$ cat src/rtl/mem_arbiter.sv
// Single-port memory arbiter between the processor port (P) and the loader port (L).
// P has fixed priority; L is forced through after STARVE_MAX consecutive losses.
module mem_arbiter #(
    parameter int WIDTH      = 16,
    parameter int MEM_LAT    = 1,
    parameter int STARVE_MAX = 4
) (
    input  logic             clk,
    input  logic             reset,
    input  logic             p_req,
    input  logic             p_we,
    input  logic [WIDTH-1:0] p_adr,
    input  logic [WIDTH-1:0] p_wdata,
    output logic             p_gnt,
    output logic [WIDTH-1:0] p_rdata,
    output logic             p_rvalid,
    input  logic             l_req,
    input  logic             l_we,
    input  logic [WIDTH-1:0] l_adr,
    input  logic [WIDTH-1:0] l_wdata,
    output logic             l_gnt,
    output logic [WIDTH-1:0] l_rdata,
    output logic             l_rvalid,
    output logic             mem_re,
    output logic             mem_we,
    output logic [WIDTH-1:0] mem_adr,
    output logic [WIDTH-1:0] mem_wdata,
    input  logic [WIDTH-1:0] mem_rdata
);

    localparam logic [1:0] IDLE  = 2'd0;
    localparam logic [1:0] ISSUE = 2'd1;
    localparam logic [1:0] WAIT  = 2'd2;

    localparam int            CW        = $clog2(STARVE_MAX + 1);
    localparam logic [CW-1:0] STARVE_TOP = CW'(STARVE_MAX);
    localparam logic [1:0]    LAT_INIT  = 2'(MEM_LAT);

    logic [1:0]       state;
    logic [CW-1:0]    starveCnt;
    logic [1:0]       latCnt;
    logic             ownerL;

    logic             anyReq;
    logic             lWins;
    logic             selWe;
    logic [WIDTH-1:0] selAdr;
    logic [WIDTH-1:0] selWdata;

    always_comb begin
        anyReq   = p_req | l_req;
        lWins    = l_req & (~p_req | (starveCnt == STARVE_TOP));
        selWe    = lWins ? l_we    : p_we;
        selAdr   = lWins ? l_adr   : p_adr;
        selWdata = lWins ? l_wdata : p_wdata;
    end

    // Strobes and grants are registered on the IDLE->ISSUE edge so they are
    // visible for exactly the ISSUE cycle.
    always_ff @(posedge clk or negedge reset) begin
        if (!reset) begin
            state     <= IDLE;
            starveCnt <= '0;
            latCnt    <= '0;
            ownerL    <= 1'b0;
            p_gnt     <= 1'b0;
            p_rdata   <= '0;
            p_rvalid  <= 1'b0;
            l_gnt     <= 1'b0;
            l_rdata   <= '0;
            l_rvalid  <= 1'b0;
            mem_re    <= 1'b0;
            mem_we    <= 1'b0;
            mem_adr   <= '0;
            mem_wdata <= '0;
        end else begin
            p_gnt    <= 1'b0;
            l_gnt    <= 1'b0;
            p_rvalid <= 1'b0;
            l_rvalid <= 1'b0;
            mem_re   <= 1'b0;
            mem_we   <= 1'b0;
            case (state)
                IDLE: begin
                    if (anyReq) begin
                        ownerL    <= lWins;
                        mem_adr   <= selAdr;
                        mem_wdata <= selWdata;
                        mem_re    <= ~selWe;
                        mem_we    <= selWe;
                        p_gnt     <= ~lWins;
                        l_gnt     <= lWins;
                        state     <= ISSUE;
                    end
                    if (!l_req || lWins) begin
                        starveCnt <= '0;
                    end else if (starveCnt != STARVE_TOP) begin
                        starveCnt <= starveCnt + 1'b1;
                    end
                end
                ISSUE: begin
                    latCnt <= LAT_INIT;
                    state  <= mem_we ? IDLE : WAIT;
                end
                WAIT: begin
                    latCnt <= latCnt - 1'b1;
                    if (latCnt == 2'd1) begin
                        if (ownerL) begin
                            l_rdata  <= mem_rdata;
                            l_rvalid <= 1'b1;
                        end else begin
                            p_rdata  <= mem_rdata;
                            p_rvalid <= 1'b1;
                        end
                        state <= IDLE;
                    end
                end
                default: state <= IDLE;
            endcase
        end
    end

endmodule

$ cat config.mk
export PLATFORM = ihp-sg13g2
export DESIGN_NAME = mem_arbiter
export DESIGN_NICKNAME = d
export VERILOG_FILES = /design/src/rtl/mem_arbiter.sv
export SDC_FILE = /design/constraint.sdc
export NUM_CORES = 1
export LEC_CHECK = 0
export ABC_AREA = 0
export BUFFER_PORTS_ARGS = -buffer_cell sg13g2_buf_4
export CAP_MARGIN = 5
export CORE_AREA = 18 18 140 143
export CTS_CLUSTER_DIAMETER = 150
export CTS_CLUSTER_SIZE = 6
export DETAILED_ROUTE_END_ITERATION = 8
export DIE_AREA = 0 0 158 161
export GPL_ROUTABILITY_DRIVEN = 0
export HOLD_SLACK_MARGIN = 0.08
export PLACE_DENSITY = 0.72
export SLEW_MARGIN = 20
export SYNTH_ARGS = -nofsm -noshare
export SYNTH_HDL_FRONTEND = slang
export SYNTH_SLANG_ARGS = --single-unit
$ cat constraint.sdc
create_clock -name clk -period 1 [get_ports clk]
set_input_delay 0.05 -clock clk [delete_from_list [all_inputs] [get_ports clk]]
set_output_delay 0.05 -clock clk [all_outputs]
set_load 0.01 [all_outputs]
* Word level (Yosys, flattened, before mapping)
Index checks and enable logic that the tools add are counted.
Cells by class: add/sub/neg operators 2, $mul 0, div/mod/pow operators 0, magnitude comparators 0, equality and inequality tests 7, shifts and indexed selects 0, multiplexer cells 24, bitwise logic cells 7, reduce and logical (&&, ||, !) cells 10
Operator list (number):
- two-way mux 16 bit | 2
- two-way mux 1 bit | 15
- two-way mux 2 bit | 3
- two-way mux 3 bit | 2
- case mux 2 bit (3 select lines) | 1
- AND reduction 2 bit | 3
- AND reduction 3 bit | 2
- == test 2 x 1 -> 1 bit, second input constant | 2
- != test 2 bit, second input constant | 2
- inverter 1 bit | 4
- case mux 2 bit (2 select lines) | 1
- nonzero test 2 bit | 2
- adder 3 x 1 -> 3 bit, second input constant | 1
- == test 3 bit, second input constant | 1
- != test 3 bit, second input constant | 1
- == test 2 bit, second input constant | 1
- logical NOT 2 bit | 1
- bitwise OR 1 bit | 2
- subtractor 2 x 1 -> 2 bit, second input constant | 1
- bitwise AND 1 bit | 1
- logical NOT 1 bit | 1
- logical OR 1 bit | 1
Word-level totals: register bits 78, bits in latches 0, bits in writable memories 0, memory bits (read-only) 0, logic and storage cells 64, memories kept 0

* Longest topological paths before layout
Gate-level depths: netlist (run 1).
word-level depth 7, gate-level depth with buffers 6, mapped depth without buffers 5

* Least setup slack after synthesis (run 1)
OpenSTA, ideal clock, no wires.
kind register -> register, start point register state[1], end point register p_rdata[10], arrival 0.852 ns, data required time 0.878 ns, path slack 0.026 ns, cell stages (with the launch flop) 7, buffers on the path 2, period minus slack after synthesis 0.974 ns, cells stage by stage dfrbpq_1 -> inv_1 -> nor3_2 -> nor2b_2 -> buf_8 -> buf_16 -> mux2_1
On the way: cells in the longest elaborated chain, start to end 2
RTL lines:
- from (decl) | line 39 | logic [1:0] state;
- from (signal assigned) | line 103 | state <= mem_we ? IDLE : WAIT;
- == test 2 bit | line 83 | case (state)
- AND reduction 3 bit (no source line)
- to (signal assigned) | line 112 | p_rdata <= mem_rdata;
- to (decl) | line 15 | output logic [WIDTH-1:0] p_rdata,
Every way passes these cells. A chain may end at the register's enable or synchronous reset.

* Final worst setup path (run 1)
start point register starveCnt[2], end point register mem_adr[2]
On the way: cells in the longest elaborated chain, start to end 4
RTL lines:
- from (decl) | line 40 | logic [CW-1:0] starveCnt;
- from (signal assigned) | line 98 | starveCnt <= starveCnt + 1'b1;
- == test 3 bit | line 52 | lWins = l_req & (~p_req | (starveCnt == STARVE_TOP));
- bitwise OR 1 bit | line 52
- bitwise AND 1 bit | line 52
- two-way mux 16 bit | line 54 | selAdr = lWins ? l_adr : p_adr;
- to (signal assigned) | line 87 | mem_adr <= selAdr;
- to (decl) | line 26 | output logic [WIDTH-1:0] mem_adr,
Every way passes these cells.

==> results of run 1 <==
-- layout make-up --
cell class | count | area [µm²]
Clock buffer | 17 | 392
Clock inverter | 2 | 10.9
Fill cell | 528 | 3710
Inverter | 34 | 187
Multi-Input combinational cell | 171 | 2000
Sequential cell | 78 | 3820
Timing Repair Buffer | 306 | 4570
-- per-layer routing --
layer,track usage,vias up,routed length [µm]
Metal1,-,1706,-
Metal2,0.226,1600,9190
Metal3,0.151,74,8340
Metal4,0,0,455
Metal5,0,-,0
-- what timing repair did --
action                                  in CTS  in global routing
setup buffers                                1                  8
pin swaps                                    0                 14
endpoints found under the setup margin       6                 65
resized for setup                            1                 46
endpoints found under the hold margin       81                  0
hold buffers                                86                  0
-- registers in the layout, indices dropped and copies added (netlist names), 2 cells and up --
signal and cells:
l_rdata 16, latCnt 2, mem_adr 16, mem_wdata 16, p_rdata 16, starveCnt 3
state 2
-- where the power goes --
group	switching (mW)	internal [mW]
logic	1.96	3.02
registers	0.580	6.20
clock network	0.783	1.21
total	3.33	10.4
-- synth_stat cells (all sizes together) (3+ instances only) --
library cell	instances
dfrbpq	78
nand2	36
mux2	35
inv	34
a21oi	33
a22oi	30
buf	18
nand3	7
nor2	5
nor2b	5
o21ai	5
a21o	3
nand2b	3
-- cell families after synthesis --
kind of cell | after synthesis | synth area share
flops | 78 | 0.615
simple gates | 64 | 0.0878
xor+xnor | 1 | 0.00233
compound gates | 71 | 0.115
buf+inv | 52 | 0.0762
mux | 35 | 0.104
-- worst min-delay path by stage --
stage	from	end	slack, ps
2_1_floorplan	reset	l_gnt	150
3_3_place_gp	p_adr[8]	mem_adr[8]	220
3_5_place_dp	p_wdata[1]	mem_wdata[1]	220
4_1_cts	p_wdata[0]	mem_wdata[0]	250
5_1_grt	p_wdata[0]	mem_wdata[0]	260
6_report	p_wdata[0]	mem_wdata[0]	270
-- tightest hold or removal path: stages --
cell	delay, ps
dlygate4sd3_1	360
buf_4	80
nand2_1	30
a22oi_1	40
-- per-stage QoR --
stage               setup TNS, ps   util  total power [mW]  setup slack (ps)  instance area (µm²)
finish                          0  0.747              13.8              12.3                11000
global route                 -603  0.747              14.4             -66.7                11000
CTS                         -2.84  0.722              13.3             -2.82                10600
detailed placement          -1.01  0.599              11.0             -1.01                 8800
global placement                0  0.599              10.9              47.4                 8800
floorplan                       0      -              8.49              26.3                 6220
==> impl_metrics.csv, run 1 <==
group,metric,value,unit
critical_path,critPathLaunchType,"flip-flop",
critical_path,worstReg2RegEnd,"mem_adr[2]",
synthesis,ys_ff_latch,78,
synthesis,synth-main-ff-cell,"dfrbpq_1",
run,max_cap_viol_count,0,
timing,worst_slew_pin_slew,237,ps
global_routing,grt_usage,0.0925,
hold_path,whs_path_depth,4,
timing,finalCriticalPeriod,988,ps
global_routing,grt_max_degree,17,
critical_path,worst-path-buf-inv,2,
route,drt_iter0_markers,169,
placement,placedCellCount,496,
clocking,tritoncts,"done",
route,drtAntennaViolNets,0,
route,drt-total-wl,18.0,mm
critical_path,critPathSlowestCell,"dfrbpq_1",
critical_path,worstSetupEndpoint,"mem_adr[2]",
die,taps,0,
die,start_util,0.423,
power_and_ir_drop,p_per_area,1250,nW/µm²
critical_path,worst-path-stages,6,
die,dieArea,25400,µm²
critical_path,cp.arrival,1180,ps
synthesis,synth.net_count,387,
critical_path,cpLargestDelayFamily,"compound AO/OA/AOI/OAI gates",
critical_path,critPathKind,"reg2reg",
clocking,htreeDepth,4,
final_layout,final_nets,694,
global_routing,grt_pass1_vias,3557,
final_layout,num_antenna_cells,0,
route,drc,0,
die,core-area,14700,µm²
critical_path,required,1190,ps
synthesis,synth.largest_area_cell,"dfrbpq_1",
route,vias,3380,
critical_path,cp_cell_sequence,"nor2b_2 > a21o_1 > buf_8 > buf_2 > a21oi_1 > a22oi_1",
synthesis,syn-cell-area,6220,µm²
timing,grt_setup_unrepaired,"true",
synthesis,synthDistinctLibCells,30,
die,fp-row-count,32,
outcome,status,"finished, violations left",
final_layout,layout-drive-gt1-share,0.396,
synthesis,avgSynthCellArea,20.7,µm²
route,viasPerCell,5.56,
die,fp.dieW,158,µm
synthesis,synth-seq-area-share,0.615,
die,die_h,161,µm
critical_path,crit_start,"starveCnt[2]",
clocking,path_clk_slew,30,ps
critical_path,rr_worst_depth,6,
synthesis,yosys.area.top_type_share,0.615,
timing,hold_viol,0,
timing,period_share,0.988,
die,io_pins,156,
timing,finClkSkew,4.06,ps
final_layout,mostFrequentLayoutCell,"buf_4",
critical_path,critPathMaxStageDelay,180,ps
clocking,cts_buffers,17,
final_layout,areaGrowthSynthToFinish,76.6,%
outcome,violations,"fanout limit",
global_routing,antenna_found_initial,0,
route,dr.pass1.iters,4,
clocking,clockBufferDepth,2,
hold_path,min_path_type,"in2reg",
clocking,clock_latency,330,ps
power_and_ir_drop,irDropWorstVdd,15.2,mV
global_routing,grt_pass1_wl,26.0,mm
clocking,cts.sinks,78,
clocking,cts_root_buf,"buf_4",
placement,port-buffer-count,155,
timing,hold_ws,268,ps
synthesis,synthTopCellsByArea,"dfrbpq_1 61%, mux2_1 8.2%, a22oi_1 5.2%, a21oi_1 4.7%, nand2_1 4.2%",
timing,maxSlewHeadroom,0.906,
critical_path,worstPathMaxFanout,7,
power_and_ir_drop,cellLeakagePower,374,nW
synthesis,syn_inst,301,
timing,drv_fanout,1,
synthesis,ys_warn_count,1,
timing,fmax,1010,MHz
route,wire_per_inst,29.6,µm
timing,setup_viol,0,
global_routing,overflow,0,
timing,drv_slew,0,
critical_path,setup.worst_path.end_class,"flip-flop",
final_layout,final_cell_count_no_fill,608,
final_layout,layout_common_cells,"163 x buf_4, 85 x dlygate4sd3_1, 77 x dfrbpq_1",
critical_path,r2r_slack,10,ps
placement,hpwl,12.4,mm
critical_path,timing.rr.start,"starveCnt[2]",
(Power assumes the default switching activity.)
==> run 2: changes to the inputs <==
--- a/config.mk
+++ b/config.mk
@@ -13,9 +13,8 @@
 export CTS_CLUSTER_SIZE = 6
 export DETAILED_ROUTE_END_ITERATION = 8
 export DIE_AREA = 0 0 158 161
-export GPL_ROUTABILITY_DRIVEN = 0
 export HOLD_SLACK_MARGIN = 0.08
-export PLACE_DENSITY = 0.72
+export PLACE_DENSITY = 0.76
 export SLEW_MARGIN = 20
 export SYNTH_ARGS = -nofsm -noshare
 export SYNTH_HDL_FRONTEND = slang
==> impl_metrics.csv, run 2 (same netlist as run 1, synthesis figures left out) <==
group,metric,value,unit
outcome,status,"finished, violations left",
outcome,violations,"fanout limit, setup timing",
die,dieArea,25400,µm²
timing,drv_fanout,1,
run,max_cap_viol_count,0,
final_layout,areaGrowthSynthToFinish,70.5,%
route,dr.pass1.iters,4,
timing,period_share,1.00,
timing,drv_slew,0,
critical_path,critPathSlowestCell,"mux2_2",
global_routing,grt_pass1_wl,26.6,mm
placement,port-buffer-count,155,
final_layout,layout-drive-gt1-share,0.380,
route,wl_metal4,777,µm
hold_path,hp-start,"p_wdata[11]",
clocking,path_clk_slew,40,ps
timing,finalCriticalPeriod,1000,ps
global_routing,metal2_usage,0.249,
placement,placedCellCount,488,
critical_path,cp_cell_sequence,"nand2b_2 > nor3_2 > nor2b_2 > buf_2 > mux2_2",
route,wl_metal2,9.67,mm
critical_path,cp.arrival,1220,ps
placement,dpl_cell_area,8690,µm²
timing,finClkSkew,4.30,ps
clocking,cts_buffers,17,
route,routed-wl-metal3,7.48,mm
final_layout,postLayoutCellArea,10600,µm²
timing,setup_viol,2,
critical_path,critPathLaunchType,"flip-flop",
global_routing,busiest_layer,"Metal2",
critical_path,timing.rr.start,"latCnt[1]",
die,taps,0,
timing,grt_setup_unrepaired,"true",
route,vias,3335,
critical_path,critPathKind,"reg2reg",
die,core-area,14700,µm²
global_routing,metal4_usage,0.00576,
final_layout,mostFrequentLayoutCell,"buf_4",
route,drtAntennaViolNets,0,
clocking,clockBufferDepth,2,
global_routing,grt_pass1_vias,3483,
timing,worst_slew_pin_slew,195,ps
timing,worst_slack,-1.38,ps
route,drt_iter0_markers,222,
clocking,cts.sinks,78,
final_layout,layout_common_cells,"164 x buf_4, 85 x dlygate4sd3_1, 76 x dfrbpq_1",
power_and_ir_drop,irDropWorstVdd,63.6,mV
timing,hold_ws,269,ps
global_routing,use_metal3,0.139,
clocking,cts_root_buf,"buf_4",
route,wire_per_inst,30.0,µm
global_routing,grt_usage,0.0955,
timing,maxSlewHeadroom,0.922,
critical_path,cpLargestDelayFamily,"simple AND/OR/NAND/NOR gates",
final_layout,final_cell_count_no_fill,597,
critical_path,critPathMaxStageDelay,190,ps
die,fp-row-count,32,
clocking,htreeDepth,4,
critical_path,required,1220,ps
timing,hold_viol,0,
clocking,clock_latency,340,ps
die,io_pins,156,
die,die_h,161,µm
final_layout,num_antenna_cells,0,
placement,gp_congestion,0.576,
route,drc,0,
critical_path,worst-path-buf-inv,1,
die,start_util,0.423,
clocking,tritoncts,"done",
global_routing,antenna_found_initial,0,
final_layout,final_nets,683,
placement,hpwl,12.2,mm
timing,fmax,999,MHz
hold_path,min_path_type,"in2reg",
route,drt-total-wl,17.9,mm
global_routing,overflow,0,
power_and_ir_drop,cellLeakagePower,384,nW
critical_path,setup.worst_path.end_class,"flip-flop",
die,fp.dieW,158,µm
critical_path,crit_start,"latCnt[1]",
critical_path,worstPathMaxFanout,6,
power_and_ir_drop,p_per_area,1250,nW/µm²
route,viasPerCell,5.59,
global_routing,grt_max_degree,17,
run 2: cell count changes in the layout (fill, tap and decap cells not counted), moves of 3 or more:
cell	delta
a21oi_1	+12
a21oi_2	-12
buf_1	-9
buf_2	+9
buf_8	-9
buf_16	-3
run 2: worst register-to-register path: stages (launching register included):
cell and delay, ps:
dfrbpq_1 170, nand2b_2 120, nor3_2 90, nor2b_2 180, buf_2 140, mux2_2 190
run 2: path summary, 6_finish.rpt:
kind	end	slack (ps)	cells past startpoint
max	p_rdata[13]	-1	5
min	mem_wdata[11]	270	4
max reg2reg	p_rdata[13]	-1	5
min reg2reg	mem_wdata[3]	300	2
max in group asynchronous	l_rdata[9]	330	4
min in group asynchronous	p_rdata[11]	290	2
run 2: routing by layer:
metal,vias to the layer above,part of all wire
Metal1,1682,-
Metal2,1525,0.54
Metal3,128,0.42
Metal4,0,0.043
Metal5,-,0
run 2: layout make-up:
type / count / area, µm²
Inverter: 34 / 185
Clock buffer: 17 / 392
Fill cell: 566 / 4090
Multi-Input combinational cell: 171 / 1940
Sequential cell: 78 / 3820
Clock inverter: 2 / 10.9
Timing Repair Buffer: 295 / 4250
run 2: stage by stage:
step | util | worst slack, ps | total power, mW | TNS (ps)
after global routing | 0.722 | -35.0 | 13.9 | -291
after global placement | 0.592 | 10.9 | 10.8 | 0
after detailed placement | 0.592 | -22.2 | 10.9 | -199
after floorplan | - | 26.3 | 8.49 | 0
after CTS | 0.716 | 6.65 | 13.2 | 0
final | 0.722 | -1.38 | 13.3 | -1.78
run 2: report_power, final:
part | internal (mW) | switching [mW]
registers | 6.19 | 0.575
logic | 2.67 | 1.82
clock network | 1.21 | 0.805
run 2: repair_timing:
item / 4_1_cts / 5_1_grt
pin swaps: 0 / 1
resized for setup: 2 / 16
endpoints found under the setup margin: 16 / 43
setup buffers: 3 / 2
hold buffers: 85 / 1
hold endpoints to repair: 79 / 3
==> run 3: changes to the inputs <==
--- a/config.mk
+++ b/config.mk
@@ -10,11 +10,10 @@
 export CAP_MARGIN = 5
 export CORE_AREA = 18 18 140 143
 export CTS_CLUSTER_DIAMETER = 150
-export CTS_CLUSTER_SIZE = 6
 export DETAILED_ROUTE_END_ITERATION = 8
 export DIE_AREA = 0 0 158 161
 export HOLD_SLACK_MARGIN = 0.08
-export PLACE_DENSITY = 0.76
+export PLACE_DENSITY_LB_ADDON = 0.12
 export SLEW_MARGIN = 20
 export SYNTH_ARGS = -nofsm -noshare
 export SYNTH_HDL_FRONTEND = slang
==> impl_metrics.csv, run 3 (same netlist as run 1, synthesis figures left out) <==
group,metric,value,unit
timing,hold_viol,0,
critical_path,critPathLaunchType,"input port",
clocking,path_clk_slew,30,ps
route,vias,3234,
die,fp-row-count,32,
critical_path,worst-path-stages,8,
final_layout,num_antenna_cells,0,
die,fp.dieW,158,µm
critical_path,critPathMaxStageDelay,350,ps
timing,fmax,1040,MHz
timing,hold_ws,274,ps
global_routing,grt_pass1_wl,24.8,mm
run,max_cap_viol_count,0,
global_routing,grt_max_degree,17,
clocking,cts_buffers,17,
hold_path,min_path_type,"in2reg",
clocking,cts.sinks,78,
final_layout,num-fill-cells,567,
critical_path,required,1190,ps
power_and_ir_drop,irDropWorstVdd,19.2,mV
clocking,tritoncts,"done",
final_layout,layout-drive-gt1-share,0.372,
power_and_ir_drop,total_power,13.2,mW
critical_path,worstPathMaxFanout,6,
clocking,cts_root_buf,"buf_4",
global_routing,antenna_found_initial,0,
die,start_util,0.423,
critical_path,critPathSlowestCell,"dlygate4sd3_1",
timing,setup_viol,0,
hold_path,whs_path_depth,4,
hold_path,hp-start,"p_adr[11]",
timing,worst_slew_pin_slew,236,ps
timing,grt_setup_unrepaired,"true",
timing,drv_fanout,1,
timing,drv_slew,0,
die,die_h,161,µm
timing,finClkSkew,3.09,ps
die,dieArea,25400,µm²
final_layout,final_nets,688,
route,dr.pass1.iters,4,
outcome,violations,"fanout limit",
route,drc,0,
timing,finalCriticalPeriod,966,ps
critical_path,worst-path-buf-inv,4,
timing,period_share,0.966,
critical_path,crit_start,"l_req",
placement,port-buffer-count,155,
power_and_ir_drop,p_per_area,1240,nW/µm²
critical_path,setup.worst_path.end_class,"flip-flop",
final_layout,areaGrowthSynthToFinish,71.7,%
die,core-area,14700,µm²
critical_path,timing.rr.start,"starveCnt[2]",
clocking,clock_latency,330,ps
global_routing,grt_usage,0.0876,
route,drt_iter0_markers,132,
power_and_ir_drop,cellLeakagePower,382,nW
critical_path,critPathKind,"in2reg",
critical_path,cp.arrival,1160,ps
global_routing,grt_pass1_vias,3607,
critical_path,cp_cell_sequence,"dlygate4sd3_1 > buf_4 > nor2b_1 > a21o_2 > buf_8 > buf_2 > a21oi_1 > a22oi_1",
final_layout,layout_common_cells,"166 x buf_4, 85 x dlygate4sd3_1, 77 x dfrbpq_1",
outcome,status,"finished, violations left",
global_routing,overflow,0,
timing,maxSlewHeadroom,0.906,
critical_path,rr_worst_depth,6,
route,viasPerCell,5.37,
final_layout,mostFrequentLayoutCell,"buf_4",
placement,hpwl,12.0,mm
route,drt-total-wl,16.4,mm
die,io_pins,156,
critical_path,cpLargestDelayFamily,"buffers and inverters",
clocking,clockBufferDepth,2,
die,taps,0,
route,wire_per_inst,27.2,µm
placement,gp_congestion,0.558,
clocking,htreeDepth,4,
route,drtAntennaViolNets,0,
-- run 3: changes by cell type in the layout (fill, tap and decap cells not counted), moves of 2 or more --
cell	change
buf_1	+6
buf_2	-6
buf_8	+3
buf_4	+2
-- run 3: cell type report --
class                   instances  area (µm²)  area share
flip-flops and latches         78        3820       0.358
repair buffers                300        4340       0.406
clock buffers                  17         392      0.0367
clock inverters                 2        10.9     0.00102
multi-input cells             171        1930       0.181
inverters                      34         185      0.0173
-- run 3: layer usage --
metal	global-route usage	vias to the layer above	wire [µm]
Metal5	0	-	0
Metal4	0.00279	0	405
Metal3	0.140	56	7350
Metal2	0.215	1484	8600
Metal1	-	1694	-
-- run 3: repair_timing --
item                                   CTS  global route
resized for setup                        3            13
hold buffers                            86             0
setup buffers                            2             5
setup endpoints to repair               12            49
pin swaps                                0             2
cloned                                   0             0
endpoints found under the hold margin   85             0
-- run 3: power breakdown --
part           total [mW]  switching (mW)  internal (mW)
Clock                1.99           0.781           1.21
Sequential           6.73           0.539           6.19
Combinational        4.49            1.77           2.72
Total                13.2            3.09           10.1
-- run 3: worst reg2reg max path, stage by stage (launching register included) --
cell and delay [ps]:
dfrbpq_2 200, nor2b_2 130, a21o_2 150, buf_8 90
buf_2 90, a21oi_1 70, a22oi_1 90
-- run 3: worst paths after layout --
check,to,slack (ps)
min,mem_adr[11],270
min reg2reg,mem_adr[13],300
max,mem_wdata[2],30
max in group asynchronous,mem_adr[12],250
max reg2reg,mem_wdata[2],40
min in group asynchronous,mem_wdata[10],320
-- run 3: through the flow --
step / cells / instance area [µm²] / util / worst slack (ps) / setup TNS (ps)
after detailed placement: 491 / 8750 / 0.596 / -26.7 / -44.1
after global routing: 602 / 10700 / 0.727 / -17.6 / -95.4
after global placement: 491 / 8750 / 0.596 / 27.9 / 0
final: 602 / 10700 / 0.727 / 33.8 / 0
after floorplan: 301 / 6220 / - / 26.3 / 0
after CTS: 598 / 10600 / 0.721 / 1.20 / 0
